## src/rtl/mul_seq_pkg.sv

```systemverilog
// Shared types and defaults for the multiplier operand sequencer:
// FSM state encoding, default widths and the watchdog counter width helper.
package mul_seq_pkg;

  localparam int unsigned DEF_W       = 16;
  localparam int unsigned DEF_PW      = 16;
  localparam int unsigned DEF_DEPTH   = 4;
  localparam int unsigned DEF_TIMEOUT = 1023;

  typedef enum logic [2:0] {
    ST_IDLE,
    ST_START,
    ST_LDA,
    ST_LDB,
    ST_WAIT
  } state_t;

  // Bits needed to count 0..timeout inclusive; never narrower than one bit.
  function automatic int unsigned cnt_width(input int unsigned timeout);
    return (timeout < 1) ? 1 : $clog2(timeout + 1);
  endfunction

endpackage

```

## src/rtl/mul_seq_fifo.sv

```systemverilog
// Synchronous operand FIFO with registered full/empty flags.
// Pointers carry one extra wrap bit so full and empty are distinguishable.
module mul_seq_fifo
  import mul_seq_pkg::*;
#(
  parameter int unsigned WIDTH = 2 * DEF_W,
  parameter int unsigned DEPTH = DEF_DEPTH
) (
  input  logic             clk,
  input  logic             rst,
  input  logic             push,
  input  logic [WIDTH-1:0] wdata,
  input  logic             pop,
  output logic [WIDTH-1:0] rdata,
  output logic             full,
  output logic             empty
);

  localparam int unsigned AW = $clog2(DEPTH);

  logic [WIDTH-1:0] mem [DEPTH];
  logic [AW:0]      wr_ptr;
  logic [AW:0]      rd_ptr;
  logic [AW:0]      wr_ptr_next;
  logic [AW:0]      rd_ptr_next;
  logic             do_push;
  logic             do_pop;

  assign do_push     = push && !full;
  assign do_pop      = pop && !empty;
  assign wr_ptr_next = wr_ptr + {{AW{1'b0}}, do_push};
  assign rd_ptr_next = rd_ptr + {{AW{1'b0}}, do_pop};
  assign rdata       = mem[rd_ptr[AW-1:0]];

  // NOTE: storage is deliberately not reset; the empty flag guards every read,
  // and leaving the array reset-free lets it map onto plain RAM/register files.
  always_ff @(posedge clk) begin
    if (do_push) mem[wr_ptr[AW-1:0]] <= wdata;
  end

  // NOTE: all sequential state uses non-blocking assignments so every register
  // samples pre-edge values regardless of statement order.
  always_ff @(posedge clk) begin
    if (rst) begin
      wr_ptr <= '0;
      rd_ptr <= '0;
      full   <= 1'b0;
      empty  <= 1'b1;
    end else begin
      wr_ptr <= wr_ptr_next;
      rd_ptr <= rd_ptr_next;
      full   <= (wr_ptr_next[AW] != rd_ptr_next[AW]) &&
                (wr_ptr_next[AW-1:0] == rd_ptr_next[AW-1:0]);
      empty  <= (wr_ptr_next == rd_ptr_next);
    end
  end

endmodule

```

## src/rtl/mul_operand_sequencer.sv

```systemverilog
// Feeds buffered operand pairs to the repeated-addition multiplier and returns
// each product (or a watchdog error) on a held valid/ready output.
// Optional macro MUL_SEQ_ZERO_BYPASS_EN: pairs with a zero operand skip the multiplier.
module mul_operand_sequencer
  import mul_seq_pkg::*;
#(
  parameter int unsigned W       = DEF_W,
  parameter int unsigned PW      = DEF_PW,
  parameter int unsigned DEPTH   = DEF_DEPTH,
  parameter int unsigned TIMEOUT = DEF_TIMEOUT
) (
  input  logic          clk,
  input  logic          rst,
  input  logic          in_valid,
  input  logic [W-1:0]  in_a,
  input  logic [W-1:0]  in_b,
  output logic          in_ready,
  output logic          mul_start,
  output logic [W-1:0]  mul_data,
  input  logic          mul_done,
  input  logic [PW-1:0] mul_product,
  output logic          out_valid,
  output logic [PW-1:0] out_product,
  output logic          out_err,
  input  logic          out_ready
);

  localparam int unsigned     CW      = cnt_width(TIMEOUT);
  localparam logic [CW-1:0]   CNT_MAX = CW'(TIMEOUT);

  state_t          state_q;
  state_t          state_d;
  logic [W-1:0]    a_q;
  logic [W-1:0]    b_q;
  logic [CW-1:0]   cnt_q;
  logic            fifo_full;
  logic            fifo_empty;
  logic [2*W-1:0]  fifo_rdata;
  logic [W-1:0]    pop_a;
  logic [W-1:0]    pop_b;
  logic            pop;
  logic            res_set;
  logic            res_err;
  logic [PW-1:0]   res_product;

  assign in_ready = !fifo_full;
  assign pop_a    = fifo_rdata[2*W-1:W];
  assign pop_b    = fifo_rdata[W-1:0];

  mul_seq_fifo #(
    .WIDTH (2 * W),
    .DEPTH (DEPTH)
  ) u_fifo (
    .clk   (clk),
    .rst   (rst),
    .push  (in_valid && in_ready),
    .wdata ({in_a, in_b}),
    .pop   (pop),
    .rdata (fifo_rdata),
    .full  (fifo_full),
    .empty (fifo_empty)
  );

  // NOTE: every output of this block gets a default before the case statement,
  // so no path leaves a signal unassigned and no latch is inferred.
  always_comb begin
    state_d     = state_q;
    pop         = 1'b0;
    mul_start   = 1'b0;
    mul_data    = '0;
    res_set     = 1'b0;
    res_err     = 1'b0;
    res_product = '0;
    unique case (state_q)
      ST_IDLE: begin
        // One multiplication in flight: wait for the result slot to drain.
        if (!fifo_empty && !out_valid) begin
          pop = 1'b1;
`ifdef MUL_SEQ_ZERO_BYPASS_EN
          if (pop_a == '0 || pop_b == '0) res_set = 1'b1;
          else                            state_d = ST_START;
`else
          state_d = ST_START;
`endif
        end
      end
      ST_START: begin
        mul_start = 1'b1;
        mul_data  = a_q;
        state_d   = ST_LDA;
      end
      ST_LDA: begin
        mul_start = 1'b1;
        mul_data  = a_q;
        state_d   = ST_LDB;
      end
      ST_LDB: begin
        mul_data = b_q;
        state_d  = ST_WAIT;
      end
      ST_WAIT: begin
        mul_data = b_q;
        if (mul_done) begin
          res_set     = 1'b1;
          res_product = mul_product;
          state_d     = ST_IDLE;
        end else if (cnt_q == CNT_MAX) begin
          res_set = 1'b1;
          res_err = 1'b1;
          state_d = ST_IDLE;
        end
      end
      default: state_d = ST_IDLE;
    endcase
  end

  always_ff @(posedge clk) begin
    if (rst) begin
      state_q     <= ST_IDLE;
      a_q         <= '0;
      b_q         <= '0;
      cnt_q       <= '0;
      out_valid   <= 1'b0;
      out_product <= '0;
      out_err     <= 1'b0;
    end else begin
      state_q <= state_d;
      if (pop) begin
        a_q <= pop_a;
        b_q <= pop_b;
      end
      // Watchdog saturates at TIMEOUT instead of wrapping.
      if (state_q == ST_LDB)
        cnt_q <= '0;
      else if (state_q == ST_WAIT && cnt_q != CNT_MAX)
        cnt_q <= cnt_q + CW'(1);
      if (res_set) begin
        out_valid   <= 1'b1;
        out_product <= res_product;
        out_err     <= res_err;
      end else if (out_valid && out_ready) begin
        out_valid <= 1'b0;
      end
    end
  end

endmodule
```

## config.mk

```make
export PLATFORM = ihp-sg13g2
export DESIGN_NAME = mul_operand_sequencer
export DESIGN_NICKNAME = d
export VERILOG_FILES = /design/src/rtl/mul_seq_pkg.sv /design/src/rtl/mul_seq_fifo.sv /design/src/rtl/mul_operand_sequencer.sv
export SDC_FILE = /design/constraint.sdc
export NUM_CORES = 1
export LEC_CHECK = 0
export BUFFER_PORTS_ARGS = -buffer_cell sg13g2_buf_2
export CELL_PAD_IN_SITES_DETAIL_PLACEMENT = 0
export CELL_PAD_IN_SITES_GLOBAL_PLACEMENT = 2
export CORE_MARGIN = 20
export CORE_UTILIZATION = 43
export CTS_CLUSTER_SIZE = 4
export DETAILED_ROUTE_END_ITERATION = 16
export GPL_ROUTABILITY_DRIVEN = 1
export GPL_TIMING_DRIVEN = 1
export HOLD_SLACK_MARGIN = 0.15
export PLACE_DENSITY = 0.8
export SLEW_MARGIN = 20
export SYNTH_ARGS = -nofsm -noshare
export SYNTH_HDL_FRONTEND = slang
export SYNTH_SLANG_ARGS = --single-unit
```

## constraint.sdc

```tcl
create_clock -name clk -period 1.3 [get_ports clk]
set_input_delay 0.065 -clock clk [delete_from_list [all_inputs] [get_ports clk]]
set_output_delay 0.065 -clock clk [all_outputs]
set_load 0.005 [all_outputs]
```

==> out/metrics.cfg <==
[status]
outcome = finished, violations left
violations = fanout limit, setup timing

[sta]
tns_ns = -0.193
fin_ws_ns = -0.0323
maxSlewViolCount = 0
fin_crit_sh_pct = 102
slew_headroom_pct = 88.4
worstMarginPinSlew_ns = 0.291
fin_skew_ns = 0.00594
finalHoldViolCount = 0
holdWs_ns = 0.245
rsz0062_at_grt = yes
fmax_ghz = 0.751
period_needed_ns = 1.33
setup_viol = 12
drv_fanout = 1

[final_layout]
instances_no_fill = 1125
drive_above_1_share_pct = 16.8
syn2layout_area_growth_pct = 31.3
mostFrequentLayoutCells = 199 x tiehi, 196 x dfrbpq_1, 128 x mux2_1, 112 x buf_2, 71 x nand2_1
nNetsFinal = 1173
multi_input_area_sq_um = 5820
ff_latch_area_sq_um = 9750
fin_area_sq_um = 21300
fillers = 1818
fin_util_pct = 58.1
layout_commonest_cell = tiehi
diodes = 0

[floorplanning]
die_w_um = 234
start_util_pct = 44.3
core-area_sq_um = 36700
io_pins = 89
design.die.area_sq_um = 54900
die_h_um = 234
rows = 50
tap_cells = 0

[worst_setup_path]
worst_setup_path_start_kind = register
critPathMaxFanout = 6
worstPathRequired_ns = 1.24
critPathKind = register to output port
rrSetupSlack_ns = -0.01
r2r_cells = 14
endpoint_kind = output port
r2r_start = state_q[0]$_SDFFE_PP0P_
r2r_end = state_q[1]$_SDFFE_PP0P_
crit_arrival_ns = 1.27

[clock_tree]
cts_tree = built
clkSinkCount = 199
clock_path_buffers = 3
htreeDepth = 5
clkLatencyLatePin_ns = 0.38
cts_made_buffers = 49
cts-root-buf = buf_8
path_clk_slew_ns = 0.03

[routing]
dr.pass1.iters = 4
drt-initial-drc-count = 220
antenna_left = 0
wl_per_cell_um = 27.0
vias = 6112
drc = 0
vias_per_cell = 5.43
routed_wl_um = 30300

[pwr]
power_density_nw_per_um2 = 963
peakVddDrop_mv = 7.98
leakage_nw = 1120
p_total_mw = 20.5

[global_routing]
antenna_found_initial = 0
grt_usage_pct = 7.47
metal2_usage_pct = 19.2
grt_max_degree = 17
busiest_layer = Metal2
first_global_vias = 6835
grt_overflow = 0
grt_util_metal4_pct = 0.0881
grt_pass1_wl_um = 47200
use_metal3_pct = 11.4

[synthesis]
syn-cell-area_sq_um = 16200
yosys.area.top_type = dfrbpq_1
yosysSeqAreaShare_pct = 60.1
netlist_instances = 680
yosys_warnings = 1
ys_ff_latch = 199
yosys-top-cells-area = dfrbpq_1 60%, mux2_1 14%, mux4_1 7.5%
synth_top_cell_area_share_pct = 60.1
synth_cell_types = 33
avgSynthCellArea_sq_um = 23.9

[place]
io_buffers = 88
dp_hpwl_um = 22900
dp_cells = 988
place_congestion = 0.526
dp_worst_setup_slack_ns = 0.0877
place_area_sq_um = 18600

[worst_hold_path]
worstHoldStart = rst
min_path_cells = 3
whs_endpoint = out_product[5]$_SDFFE_PP0P_
min_path_type = input port to register

[flow_run]
max_cap_viol_count = 0

-- sequential cells by signal, summed over array words and instances, names as in the netlist --
name and cells:
a_q 16, b_q 16, cnt_q 10, out_err 1, out_product 16, out_valid 1
state_q 3, u_fifo.empty 1, u_fifo.full 1, u_fifo.mem 128, u_fifo.rd_ptr 3, u_fifo.wr_ptr 3
-- how the worst max path moves through the flow --
stage / end / start
after CTS: mul_data[4] / state_q[1]$_SDFFE_PP0P_
after detailed placement: a_q[6]$_SDFFE_PP0P_ / state_q[0]$_SDFFE_PP0P_
after global routing: mul_data[15] / state_q[1]$_SDFFE_PP0P_
after global placement: a_q[6]$_SDFFE_PP0P_ / state_q[0]$_SDFFE_PP0P_
after floorplan: u_fifo.full$_SDFF_PP0_ / u_fifo.wr_ptr[0]$_SDFF_PP0_
final: mul_data[4] / state_q[1]$_SDFFE_PP0P_
-- where the power goes --
part | internal [mW] | switching (mW)
Sequential | 10.6 | 0.637
Clock | 3.67 | 1.84
Combinational | 2.20 | 1.59
Total | 16.5 | 4.07
-- cells by family after synthesis --
| logic type | after synthesis | share of synthesized area (%) |
|---|---|---|
| buf+inv | 73 | 4.12 |
| simple gates | 156 | 7.94 |
| mux | 160 | 21.8 |
| xor+xnor | 15 | 1.34 |
| other cells | 1 | 0.0447 |
| flops | 199 | 60.1 |
| compound gates | 76 | 4.64 |
-- area by class of cell --
cell class / instances / area share, %
inverters: 25 / 0.639
multi-input cells: 407 / 27.3
flip-flops and latches: 199 / 45.8
tie cells: 199 / 6.78
clock inverters: 7 / 0.179
repair buffers: 239 / 12.2
clock buffers: 49 / 7.06
-- per-layer routing --
layer   wire length, um  up-vias
Metal1                -     3294
Metal2            17100     2762
Metal3            12900       56
Metal4              398        0
Metal5                0        -
-- critical path: stages (launching register included) --
cell and delay (ns):
dfrbpq_2 0.20, nand2b_1 0.08, or2_1 0.09, nand2_2 0.15
buf_2 0.13, a22oi_1 0.11, inv_1 0.06, buf_2 0.08
-- repair_timing --
item                                   in CTS  in global routing
endpoints found under the hold margin     163                  0
pin swaps                                  16                 12
resized for setup                           8                 15
setup buffers                              27                  3
hold buffers                               52                  0
setup endpoints to repair                  17                 23
gates cloned                                0                  0
-- cells in the mapped netlist --
cell,count
nor4_1,4
nor3_2,3
xor2_1,3
nand3_1,2
or4_1,1
dfrbpq_1,199
o21ai_1,3
a221oi_1,1
nor4_2,1
nor2_1,41
buf_16,1
nor3_1,11
tiehi,1
nor2_2,2
mux4_1,32
or3_1,2
nand2_1,72
buf_2,20
inv_1,25
buf_4,6
mux2_1,128
a22oi_1,33
nand4_1,2
buf_8,4
and4_1,1
a21oi_1,39
nand3b_1,3
xnor2_1,12
or2_1,2
nand2b_1,4
and2_1,3
nor2b_1,2
buf_1,17
Note: power is estimated with default switching activity, not from simulation.
